<file path="config.mk">
export PLATFORM = asap7
export DESIGN_NAME = mem_bank_param_flat
export DESIGN_NICKNAME = d
export VERILOG_FILES = /design/src/rtl/mem_bank_param_if.sv /design/src/rtl/mem_bank_param.sv /design/src/flat_wrapper.sv
export SDC_FILE = /design/constraint.sdc
export NUM_CORES = 1
export LEC_CHECK = 0
export BUFFER_PORTS_ARGS = -buffer_cell BUFx2_ASAP7_75t_R
export CORE_MARGIN = 2.5
export CORE_UTILIZATION = 45
export CORNER = TC
export CTS_BUF_LIST = BUFx2_ASAP7_75t_R
export CTS_CLUSTER_SIZE = 40
export DETAILED_ROUTE_END_ITERATION = 8
export PLACE_DENSITY = 0.75
export SLEW_MARGIN = 25
export SYNTH_ARGS = -nofsm -noshare
export SYNTH_HDL_FRONTEND = slang
export SYNTH_SLANG_ARGS = --single-unit
export TNS_END_PERCENT = 50
</file>
<file path="constraint.sdc">
# times in ps, capacitances in fF
create_clock -name clk -period 304 [get_ports clk]
set_clock_uncertainty 10 [all_clocks]
set_input_delay 60.8 -clock clk [delete_from_list [all_inputs] [get_ports clk]]
set_output_delay 60.8 -clock clk [all_outputs]
set_load 1 [all_outputs]
</file>
<file path="src/rtl/mem_bank_param_if.sv">
// Write/read port bundle for mem_bank_param: requester drives the master side,
// the memory bank implements the slave side.
interface mem_bank_param_if #(
   parameter int unsigned ADDR_W = 4,
   parameter int unsigned DATA_W = 16
);
   localparam int unsigned BE_W = DATA_W / 8;

   logic              wr_en;
   logic [ADDR_W-1:0] wr_addr;
   logic [DATA_W-1:0] wr_data;
   logic [BE_W-1:0]   wr_be;
   logic              rd_en;
   logic [ADDR_W-1:0] rd_addr;
   logic [DATA_W-1:0] rd_data;
   logic              rd_valid;
   logic              init_busy;
   logic              addr_err;

   modport master (
      output wr_en, wr_addr, wr_data, wr_be, rd_en, rd_addr,
      input  rd_data, rd_valid, init_busy, addr_err
   );

   modport slave (
      input  wr_en, wr_addr, wr_data, wr_be, rd_en, rd_addr,
      output rd_data, rd_valid, init_busy, addr_err
   );
endinterface

</file>
<file path="src/rtl/mem_bank_param.sv">
// Byte-writable single-clock memory bank with a post-reset clear sequence,
// write-first read forwarding and out-of-range access flagging.
module mem_bank_param #(
   parameter int unsigned ADDR_W = 4,
   parameter int unsigned DATA_W = 16,
   parameter int unsigned DEPTH  = 16
) (
   input  logic             clk,
   input  logic             rst,
   mem_bank_param_if.slave  bus
);
   localparam int unsigned BE_W  = DATA_W / 8;
   localparam int unsigned AW1   = ADDR_W + 1;
   localparam int unsigned IDX_W = (DEPTH > 1) ? $clog2(DEPTH) : 1;

   typedef enum logic {INIT, RUN} state_t;

   state_t            state;
   logic [ADDR_W-1:0] init_cnt;
   logic [DATA_W-1:0] mem [DEPTH];

   logic              run_c;
   logic              wr_ok_c;
   logic              rd_ok_c;
   logic              wr_go_c;
   logic [DATA_W-1:0] rd_word_c;

   // Range checks carry one extra bit so DEPTH == 2**ADDR_W does not wrap to zero.
   assign run_c   = (state == RUN);
   assign wr_ok_c = ({1'b0, bus.wr_addr} < AW1'(DEPTH));
   assign rd_ok_c = ({1'b0, bus.rd_addr} < AW1'(DEPTH));
   assign wr_go_c = run_c & bus.wr_en & wr_ok_c;

   // Write-first forwarding of enabled bytes when both ports hit the same word.
   always_comb begin
      rd_word_c = mem[bus.rd_addr[IDX_W-1:0]];
      for (int k = 0; k < BE_W; k++) begin
         if (wr_go_c && (bus.wr_addr == bus.rd_addr) && bus.wr_be[k]) begin
            rd_word_c[8*k +: 8] = bus.wr_data[8*k +: 8];
         end
      end
   end

   // Storage has no reset; only the INIT sweep clears it.
   always_ff @(posedge clk) begin
      if (state == INIT) begin
         mem[init_cnt[IDX_W-1:0]] <= '0;
      end else if (wr_go_c) begin
         for (int k = 0; k < BE_W; k++) begin
            if (bus.wr_be[k]) begin
               mem[bus.wr_addr[IDX_W-1:0]][8*k +: 8] <= bus.wr_data[8*k +: 8];
            end
         end
      end
   end

   // Control FSM and registered outputs.
   always_ff @(posedge clk or negedge rst) begin
      if (!rst) begin
         state         <= INIT;
         init_cnt      <= '0;
         bus.rd_data   <= '0;
         bus.rd_valid  <= 1'b0;
         bus.addr_err  <= 1'b0;
         bus.init_busy <= 1'b1;
      end else begin
         bus.rd_valid <= 1'b0;
         bus.addr_err <= 1'b0;
         case (state)
            INIT: begin
               if (init_cnt == ADDR_W'(DEPTH - 1)) begin
                  state         <= RUN;
                  bus.init_busy <= 1'b0;
               end else begin
                  init_cnt <= init_cnt + ADDR_W'(1);
               end
            end
            RUN: begin
               bus.rd_valid <= bus.rd_en;
               bus.addr_err <= (bus.wr_en & ~wr_ok_c) | (bus.rd_en & ~rd_ok_c);
               if (bus.rd_en) begin
                  bus.rd_data <= rd_ok_c ? rd_word_c : '0;
               end
            end
            default: begin
               state         <= INIT;
               bus.init_busy <= 1'b1;
            end
         endcase
      end
   end
endmodule

</file>
<file path="src/flat_wrapper.sv">
// flat-port wrapper written by rule: the top's interface ports become plain ports
module mem_bank_param_flat 
#(
   parameter int unsigned ADDR_W = 4,
   parameter int unsigned DATA_W = 16,
   parameter int unsigned DEPTH  = 16
)
  (clk, rst, bus_wr_en, bus_wr_addr, bus_wr_data, bus_wr_be, bus_rd_en, bus_rd_addr, bus_rd_data, bus_rd_valid, bus_init_busy, bus_addr_err);
  mem_bank_param_if #(.ADDR_W(ADDR_W), .DATA_W(DATA_W)) bus_i ();
  input  logic clk;
  input  logic rst;
  input wire logic [$bits(bus_i.wr_en)-1:0] bus_wr_en;
  input wire logic [$bits(bus_i.wr_addr)-1:0] bus_wr_addr;
  input wire logic [$bits(bus_i.wr_data)-1:0] bus_wr_data;
  input wire logic [$bits(bus_i.wr_be)-1:0] bus_wr_be;
  input wire logic [$bits(bus_i.rd_en)-1:0] bus_rd_en;
  input wire logic [$bits(bus_i.rd_addr)-1:0] bus_rd_addr;
  output wire logic [$bits(bus_i.rd_data)-1:0] bus_rd_data;
  output wire logic [$bits(bus_i.rd_valid)-1:0] bus_rd_valid;
  output wire logic [$bits(bus_i.init_busy)-1:0] bus_init_busy;
  output wire logic [$bits(bus_i.addr_err)-1:0] bus_addr_err;
  assign bus_i.wr_en = bus_wr_en;
  assign bus_i.wr_addr = bus_wr_addr;
  assign bus_i.wr_data = bus_wr_data;
  assign bus_i.wr_be = bus_wr_be;
  assign bus_i.rd_en = bus_rd_en;
  assign bus_i.rd_addr = bus_rd_addr;
  assign bus_rd_data = bus_i.rd_data;
  assign bus_rd_valid = bus_i.rd_valid;
  assign bus_init_busy = bus_i.init_busy;
  assign bus_addr_err = bus_i.addr_err;
  mem_bank_param #(.ADDR_W(ADDR_W), .DATA_W(DATA_W), .DEPTH(DEPTH)) u_core (.clk(clk), .rst(rst), .bus(bus_i));
endmodule
</file>
==> results of run 1 <==
## synthesized netlist by cell type (8+ instances only)
cell type / number
OA211x2: 116
OA21x2: 263
OR4x1: 17
DFFHQNx1: 256
AOI21x1: 8
NOR2x1: 23
OR2x2: 20
INVx1: 142
BUFx12f: 16
BUFx2: 64
AO21x1: 57
AND2x2: 18
DFFASRHQNx1: 23
AND3x1: 21
BUFx6f: 49
OR3x1: 64
OAI21x1: 17
BUFx3: 12
NAND2x1: 358
## registers in the layout (all words and copies together) (netlist names)
signal and flops:
u_core.init_cnt 4, u_core.bus.init_busy 1, u_core.run_c 1, u_core.bus.rd_valid 1, u_core.bus.rd_data 16, u_core.mem 256
## logic make-up (layout without fill, tap and decap cells)
logic type,after synthesis,count (layout),synth area share [%]
AO/OA/AOI/OAI,479,479,24.9
XOR/XNOR,5,5,0.386
buffers and inverters,291,403,11.6
flip-flops,279,279,40.1
other,2,24,0.0421
AND/OR/NAND/NOR,536,536,23.0
## worst min-delay path: cells and delay by family
family / cells / cell delay, ps
buffers and inverters: 5 / 97
## final timing paths
check / endpoint / slack [ps] / cells past startpoint / startpoint
max in group asynchronous: u_core.bus.init_busy / 219 / 5 / rst
min reg2reg: u_core.mem[4][10] / 55 / 2 / u_core.mem[4][10]
max reg2reg: u_core.mem[6][5] / -26 / 7 / u_core.run_c
max: u_core.mem[6][5] / -26 / 7 / u_core.run_c
min: u_core.init_cnt[1] / 14 / 5 / rst
min in group clk: u_core.mem[0][0] / 14 / 3 / bus_wr_data[0]
## through the flow
step,hold WS [ps],util (%),total power [mW],std cells,worst slack [ps]
floorplan,24.1,-,2.03,1614,-12.7
global placement,55.1,47.2,2.09,1772,-37.0
detailed placement,55.2,47.2,2.10,1772,-39.9
CTS,5.86,48.8,2.68,1869,-21.9
global route,2.42,49.4,2.77,1882,-32.1
finish,13.7,49.4,2.69,1882,-25.5
## placed cells by master (no fill, tap or decap), types with 8 or more instances in the layout
cell type    count
OA21x2         263
NOR2x1          19
DFFHQNx1       256
DFFASRHQNx1     23
TIEHIx1         23
OR4x1           16
AOI21x1          8
INVx2           12
AND2x2          17
NAND2x2         40
NAND2x1        318
OA211x2        116
BUFx6f          63
OR2x2           20
INVx1          142
OR3x1           63
BUFx2          126
AO21x1          57
OAI21x1         17
BUFx3           57
AND3x1          21
## power by group through the flow
stage	clock, mW	sequential, mW	combinational, mW
2_1_floorplan	0	1.49	0.542
3_3_place_gp	0	1.49	0.599
3_5_place_dp	0	1.50	0.607
4_1_cts	0.614	1.45	0.615
5_1_grt	0.653	1.47	0.656
6_report	0.607	1.46	0.625
## cell type report
class | count | share of cell area [%]
Sequential cell | 279 | 37.4
Clock inverter | 10 | 0.261
Tap cell | 156 | 2.04
Clock buffer | 68 | 2.22
Inverter | 145 | 2.88
Tie cell | 24 | 0.471
Timing Repair Buffer | 180 | 8.39
Multi-Input combinational cell | 1020 | 46.4
## metal layers
metal	part of all wire [%]	global-route usage [%]
M7	0	0
M6	0.051	0
M5	2.2	1.40
M4	8.3	1.26
M3	48	12.7
M2	42	15.9
## repair_timing
| item | in CTS | in global routing |
|---|---|---|
| pin swaps | 28 | 17 |
| resized for setup | 13 | 26 |
| endpoints found under the hold margin | 46 | 0 |
| setup buffers | 6 | 10 |
| hold buffers | 10 | 0 |
| setup endpoints to repair | 259 | 272 |
| gates cloned | 3 | 3 |
==> reports/qor.yml, run 1 <==
synth:
  ys_warn_count: 1
  synth.distinct_cells: 37
  ys_seq_area_share_pct: 40.1
  synthArstFlopShare_pct: 8.24
  synth_top_area_share_pct: 35.9
  synth_cells: 1592
  ys_ff_latch: 279
  syn-cell-area_sq_um: 208
  ys_top_cells_by_area: "DFFHQNx1, NAND2x1, OA21x2, OA211x2, DFFASRHQNx1"
  synth_top_area_cell: "DFFHQNx1"
  synth_flop_cell: "DFFHQNx1"
  syn_avg_cell_area_sq_um: 0.131
setup_path:
  max_stage_delay_ps: 79
  worstSetupPathType: "flip-flop to flip-flop"
  path_max_fanout: 16
  arrival_ps: 400
  crit_family: "simple AND/OR/NAND/NOR gates"
  worstPathRequired_ps: 374
  path_buf_inv: 2
  crit_chain: "INVx2 -> AND5x1 -> AOI21x1 -> OR4x1 -> BUFx6f -> NAND2x1 -> OA21x2"
  start_kind: "flip-flop"
  end_kind: "flip-flop"
  slowest_stage: "DFFASRHQNx1"
pwr:
  leakage_nw: 203
  powerDensity_nw_per_um2: 12000
  p_sw_share_pct: 28.2
  pwr-share-comb_pct: 23.2
  p_clk_share_pct: 22.6
  power_frac_seq_pct: 54.2
  switching_power_mw: 0.758
  intPower_mw: 1.93
  max-vdd-ir-drop_uv: 6490
die:
  io_pins: 49
  start_util_pct: 46.1
  dieArea_sq_um: 702
  dieHeight_microns: 26.5
  coreArea_sq_um: 451
  die_w_microns: 26.5
  placementRows: 78
placement:
  portBuffers: 47
  dpl.hpwl_microns: 2670
  place_area_sq_um: 213
  place_congestion: 0.570
layout:
  regArea_sq_um: 83.4
  drive_gt1_share_pct: 43.7
  num-nets-final: 1726
  syn2layout_area_growth_pct: 7.28
  multi_input_area_sq_um: 103
  design_area_sq_um: 223
  antenna_cells: 0
  fillerInstances: 2124
clock_network:
  root_buffer: "BUFx2"
  cts_made_buffers: 46
  cts_tree: "built"
  cts.clk_slew.worst_paths_ps: 28
  htreeDepth: 2
  insertion_delay_ps: 100
  numClockSinks: 279
  clockBufferDepth: 3
detailed_routing:
  drc: 0
  drt_pass1_iterations: 4
  vias: 13798
  routedWlPerCell_microns: 2.09
  ant_nets: 0
  dr_wl_m3_microns: 1870
  routed_wirelength_microns: 3940
  drt-initial-drc-count: 221
  wl_m2_microns: 1640
  viasPerCell: 7.33
  wl_m4_microns: 327
timing:
  fin_crit_sh_pct: 108
  maxSlewViolCount: 0
  hold_violations: 0
  max_freq_mhz: 3030
  fin_crit_ps: 330
  finalSetupViolCount: 267
  rsz0062_at_grt: "yes"
  tns_ps: -3867
  worst_slew_pin_slew_ps: 90.3
  relSlewSlack_pct: 71.8
  worst_slack_ps: -25.5
run:
  maxCapViolations: 0
outcome:
  outcome: "finished with violations"
  violations: "setup timing"
worst_hold_path:
  hp-class: "primary input to async pin"
global_routing:
  overflow: 0
  grt_start_max_net_pins: 37
  grt_pass1_vias: 12267
  grt_pass1_wl_microns: 6140
  grt_usage_pct: 6.45
Note: power is estimated with default switching activity, not from simulation.
==> run 2: changes to the inputs <==
--- a/config.mk
+++ b/config.mk
@@ -9,10 +9,9 @@
 export CORE_MARGIN = 2.5
 export CORE_UTILIZATION = 45
 export CORNER = TC
-export CTS_BUF_LIST = BUFx2_ASAP7_75t_R
 export CTS_CLUSTER_SIZE = 40
 export DETAILED_ROUTE_END_ITERATION = 8
-export PLACE_DENSITY = 0.75
+export PLACE_DENSITY = 0.73
 export SLEW_MARGIN = 25
 export SYNTH_ARGS = -nofsm -noshare
 export SYNTH_HDL_FRONTEND = slang
==> constraint.sdc (replaced) <==
# times in ps, capacitances in fF
create_clock -name clk -period 370 [get_ports clk]
set_clock_uncertainty 10 [all_clocks]
set_input_delay 74 -clock clk [delete_from_list [all_inputs] [get_ports clk]]
set_output_delay 74 -clock clk [all_outputs]
set_load 1 [all_outputs]
==> reports/qor.yml, run 2 (synthesized netlist as in run 1, its figures left out) <==
outcome:
  outcome: "complete, no violations"
pwr:
  powerDensity_nw_per_um2: 10900  # -9.3%
  max-vdd-ir-drop_uv: 7830  # +21%
  p_total_mw: 2.32  # -14%
  leakage_nw: 190  # -6.6%
clock_network:
  cts_resized: 0  # -13
  insertion_delay_ps: 87  # -14 ps
  cts_made_buffers: 16  # -65%
  numClockSinks: 279  # unchanged
  clockBufferDepth: 3  # unchanged
  htreeDepth: 1  # -1
  root_buffer: "BUFx8"
  cts_tree: "built"
  cts.clk_slew.worst_paths_ps: 22  # -6 ps
die:
  placementRows: 78  # unchanged
  dieArea_sq_um: 702  # unchanged
  start_util_pct: 46.1  # unchanged
  die_w_microns: 26.5  # unchanged
  dieHeight_microns: 26.5  # unchanged
  io_pins: 49  # unchanged
  coreArea_sq_um: 451  # unchanged
setup_path:
  arrival_ps: 431  # +31 ps
  r2r_cells: 6  # -1
  rrSetupSlack_ps: 6  # +32 ps
  r2r-start: "u_core.run_c"
  start_kind: "flip-flop"
  rr_endpoint: "u_core.bus.rd_data[3]"
  end_kind: "flip-flop"
  worstSetupPathType: "flip-flop to flip-flop"
  worstPathRequired_ps: 437  # +63 ps
  path_max_fanout: 15  # -1
placement:
  portBuffers: 47  # unchanged
  place_ws_ps: 9.27  # +49.1 ps
  place_congestion: 0.580  # +1.7%
  dpl.hpwl_microns: 2540  # -4.9%
layout:
  syn2layout_area_growth_pct: 2.29
  antenna_cells: 0  # unchanged
  drive_gt1_share_pct: 35.9  # -7.8 points
  final_cell_mix: "NAND2x1, OA21x2, DFFHQNx1"
  final_common_cell: "NAND2x1"
  num-nets-final: 1616  # -6.4%
  postLayoutCoreUtil_pct: 47.1  # -2.3 points
  largest_reg_flops: 256  # unchanged
timing:
  finalSetupViolCount: 0  # -100%
  rsz0062_at_grt: "no"
  max_freq_mhz: 2750  # -9.4%
  hold_violations: 0  # unchanged
  relSlewSlack_pct: 57.8  # -14 points
  maxSlewViolCount: 0  # unchanged
  tns_ps: 0  # +3867 ps
  fin_crit_ps: 364  # +34.4 ps
  worst_slew_pin_slew_ps: 135  # +44.9 ps
  worst_slack_ps: 6.13  # +31.6 ps
  fin_crit_sh_pct: 98.3  # -10 points
detailed_routing:
  wl_m2_microns: 1680  # +1.9%
  routedWlPerCell_microns: 2.19  # +4.5%
  ant_nets: 0  # unchanged
  routed_wirelength_microns: 3830  # -2.7%
  drt_pass1_iterations: 4  # unchanged
  drt-initial-drc-count: 231  # +4.5%
  viasPerCell: 7.58  # +3.3%
  wl_m4_microns: 310  # -5.2%
  vias: 13265  # -3.9%
  drc: 0  # unchanged
  dr_wl_m3_microns: 1780  # -4.8%
global_routing:
  grt_usage_pct: 6.34  # -0.10 points
  grt_pass1_vias: 11755  # -4.2%
  overflow: 0  # unchanged
  grt_pass1_wl_microns: 6060  # -1.3%
  grt_start_max_net_pins: 74  # +100%
worst_hold_path:
  hp-class: "primary input to async pin"
run:
  maxCapViolations: 0  # unchanged
==> run 2: cell types whose count changed in the layout (fill, tap and decap cells not counted), moves of 3 or more <==
cell and delta:
BUFx3 -39, NOR2x2 -4, NAND2x2 -40, NAND2x1 +40
BUFx8 +3, BUFx6f -30, BUFx2 -76, INVx2 -10
NOR2x1 +4, BUFx16f +14
==> run 2: repair_timing <==
action | 4_1_cts | 5_1_grt
setup buffers | 0 | 0
hold buffers | 1 | 0
setup endpoints to repair | 0 | 0
endpoints found under the hold margin | 22 | 0
==> run 2: layer usage <==
metal | GRT usage (%) | vias up | part of all wire, %
M7 | 0 | - | 0
M6 | 0 | 0 | 0
M5 | 0.965 | 0 | 1.4
M4 | 0.678 | 42 | 8.1
M3 | 12.4 | 600 | 47
M2 | 16.6 | 7384 | 44
M1 | - | 5239 | -
==> run 2: power breakdown <==
group | switching, mW | leakage [nW] | internal, mW
registers | 0.0995 | 61.9 | 1.09
clock network | 0.310 | 9.50 | 0.338
logic | 0.196 | 118 | 0.288
==> run 2: how the worst max path moves through the flow <==
stage                      start                    end  slack (ps)  cells past startpoint
finish              u_core.run_c  u_core.bus.rd_data[3]           6                      6
global route        u_core.run_c  u_core.bus.rd_data[6]           3                      6
CTS                 u_core.run_c  u_core.bus.rd_data[6]          15                      6
detailed placement  bus_wr_be[0]       u_core.mem[4][6]           9                      8
global placement    bus_wr_be[0]      u_core.mem[6][15]          12                      8
floorplan              bus_wr_en       u_core.mem[9][5]          42                     10
==> run 2: critical path: stages (launching register included) <==
cell         delay [ps]
DFFASRHQNx1          81
INVx2                36
AND3x4               48
OA211x2              37
NOR2x1               21
OR4x1                65
OA221x2              52
==> run 2: through the flow <==
stage                     cells  hold WS (ps)  cell area [sq um]
after detailed placement   1723          53.9                206
after global routing       1751          7.02                213
after global placement     1723          54.3                206
final                      1751          9.25                213
after floorplan            1614          37.3                209
after CTS                  1751          7.02                213
==> run 2: final cells by class <==
| type | instances | area, sq um |
|---|---|---|
| Clock inverter | 2 | 0.452 |
| Inverter | 145 | 6.42 |
| Multi-Input combinational cell | 1020 | 100 |
| Timing Repair Buffer | 100 | 10.5 |
| Tie cell | 24 | 1.05 |
| Clock buffer | 25 | 5.99 |
| Fill cell | 2117 | 239 |
| Tap cell | 156 | 4.55 |
| Sequential cell | 279 | 83.4 |
==> run 3: changes to the inputs <==
--- a/config.mk
+++ b/config.mk
@@ -6,7 +6,7 @@
 export NUM_CORES = 1
 export LEC_CHECK = 0
 export BUFFER_PORTS_ARGS = -buffer_cell BUFx2_ASAP7_75t_R
-export CORE_MARGIN = 2.5
+export CORE_MARGIN = 1.5
 export CORE_UTILIZATION = 45
 export CORNER = TC
 export CTS_CLUSTER_SIZE = 40
==> reports/qor.yml, run 3 (synthesized netlist as in run 1, its figures left out) <==
layout:
  final_cell_mix: "NAND2x1, OA21x2, DFFHQNx1"
  final_common_cell: "NAND2x1"
  antenna_cells: 0  # unchanged
  largest_reg_flops: 256  # unchanged
  syn2layout_area_growth_pct: 3.42
  drive_gt1_share_pct: 36.4  # +0.52 points
  num-nets-final: 1628  # +0.74%
timing:
  hold-worst-slack_ps: 5.77  # -3.47 ps
  maxSlewViolCount: 0  # unchanged
  worst_slew_pin_slew_ps: 138  # +2.98 ps
  fin_crit_ps: 338  # -25.4 ps
  max_freq_mhz: 2950  # +7.5%
  worst_slack_ps: 31.6  # +25.4 ps
  finalSetupViolCount: 0  # unchanged
  relSlewSlack_pct: 56.8  # -0.93 points
  tns_ps: 0  # unchanged
  rsz0062_at_grt: "no"
  hold_violations: 0  # unchanged
  fin_crit_sh_pct: 91.5  # -6.9 points
detailed_routing:
  vias: 13496  # +1.7%
  routedWlPerCell_microns: 2.28  # +4.5%
  wl_m4_microns: 332  # +7.1%
  drt-initial-drc-count: 327  # +42%
  wl_m2_microns: 1720  # +2.3%
  routed_wirelength_microns: 4030  # +5.4%
  drc: 0  # unchanged
  viasPerCell: 7.64  # +0.88%
  dr_wl_m3_microns: 1940  # +8.6%
  ant_nets: 0  # unchanged
  drt_pass1_iterations: 4  # unchanged
setup_path:
  max_stage_delay_ps: 86  # +5 ps
  start_kind: "flip-flop"
  slowest_stage: "DFFASRHQNx1"
  worstPathRequired_ps: 435  # -2 ps
  worstSetupPathType: "flip-flop to flip-flop"
  crit_chain: "XOR2x2 -> AND3x1 -> OA21x2 -> NOR2x1 -> OR4x1 -> OA221x2"
  crit_family: "simple AND/OR/NAND/NOR gates"
  path_buf_inv: 0  # -1
  end_kind: "flip-flop"
  path_max_fanout: 7  # -8
  arrival_ps: 403  # -28 ps
global_routing:
  grt_pass1_vias: 11935  # +1.5%
  overflow: 0  # unchanged
  grt_pass1_wl_microns: 6230  # +2.8%
  grt_start_max_net_pins: 62  # -16%
  grt-busiest-layer: "M2"
  grt_use_m2_pct: 20.1  # +3.4 points
  grt_use_m4_pct: 1.19  # +0.51 points
  grt_usage_pct: 7.89  # +1.5 points
  m3_usage_pct: 16.0  # +3.6 points
die:
  dieHeight_microns: 24.5  # -7.5%
  io_pins: 49  # unchanged
  coreArea_sq_um: 457  # +1.3%
  die_w_microns: 24.5  # -7.5%
  placementRows: 79  # +1.3%
  start_util_pct: 45.5  # -0.58 points
  dieArea_sq_um: 600  # -15%
clock_network:
  cts_resized: 0  # unchanged
  cts_setup_buffers: 0  # unchanged
  cts_made_buffers: 16  # unchanged
  insertion_delay_ps: 86  # about the same
  numClockSinks: 279  # unchanged
  htreeDepth: 1  # unchanged
  root_buffer: "BUFx8"
  cts.clk_slew.worst_paths_ps: 20  # -2 ps
  clockBufferDepth: 3  # unchanged
  cts_tree: "built"
  hold_buffers: 1  # unchanged
run:
  maxCapViolations: 0  # unchanged
placement:
  dpl.hpwl_microns: 2660  # +4.8%
  place_ws_ps: 7.70  # -1.58 ps
  portBuffers: 47  # unchanged
  place_congestion: 0.579  # about the same
pwr:
  powerDensity_nw_per_um2: 11200  # +2.9%
  max-vdd-ir-drop_uv: 8270  # +5.5%
  p_total_mw: 2.42  # +4.0%
  leakage_nw: 193  # +2.0%
outcome:
  outcome: "complete, no violations"
worst_hold_path:
  hp-class: "primary input to async pin"
-- run 3: where the power goes --
part | switching (mW) | internal, mW
combinational | 0.200 | 0.290
clock | 0.324 | 0.411
sequential | 0.101 | 1.09
-- run 3: metrics by stage --
stage          std cells  instance area (sq um)  utilization, %
5_1_grt             1766                    215            47.0
2_1_floorplan       1614                    209               -
3_5_place_dp        1737                    207            45.3
4_1_cts             1766                    215            47.0
6_report            1766                    215            47.0
3_3_place_gp        1737                    207            45.3
-- run 3: layer usage --
| metal | vias to the layer above | share of wire, % |
|---|---|---|
| M1 | 5265 | - |
| M2 | 7559 | 43 |
| M3 | 629 | 48 |
| M4 | 43 | 8.2 |
| M5 | 0 | 1.2 |
| M6 | 0 | 0 |
| M7 | - | 0 |
-- run 3: layout make-up --
| type | count | area [sq um] |
|---|---|---|
| tie | 24 | 1.05 |
| multi-input combinational | 1020 | 100 |
| fill | 2148 | 242 |
| timing repair buffer | 112 | 11.6 |
| clock buffer | 25 | 7.04 |
| inverter | 145 | 6.42 |
| clock inverter | 3 | 0.583 |
| sequential | 279 | 83.4 |
| tap | 158 | 4.61 |
-- run 3: worst paths after layout --
check | startpoint | to | slack, ps | depth (start not counted)
max in group asynchronous | rst | u_core.bus.init_busy | 284 | 2
worst min-delay path | rst | u_core.init_cnt[1] | 6 | 2
worst max register to register | u_core.init_cnt[0] | u_core.bus.rd_data[3] | 32 | 6
worst max-delay path | u_core.init_cnt[0] | u_core.bus.rd_data[3] | 32 | 6
min in group clk | bus_rd_en | u_core.bus.rd_data[9] | 36 | 3
worst min register to register | u_core.mem[5][3] | u_core.mem[5][3] | 55 | 2
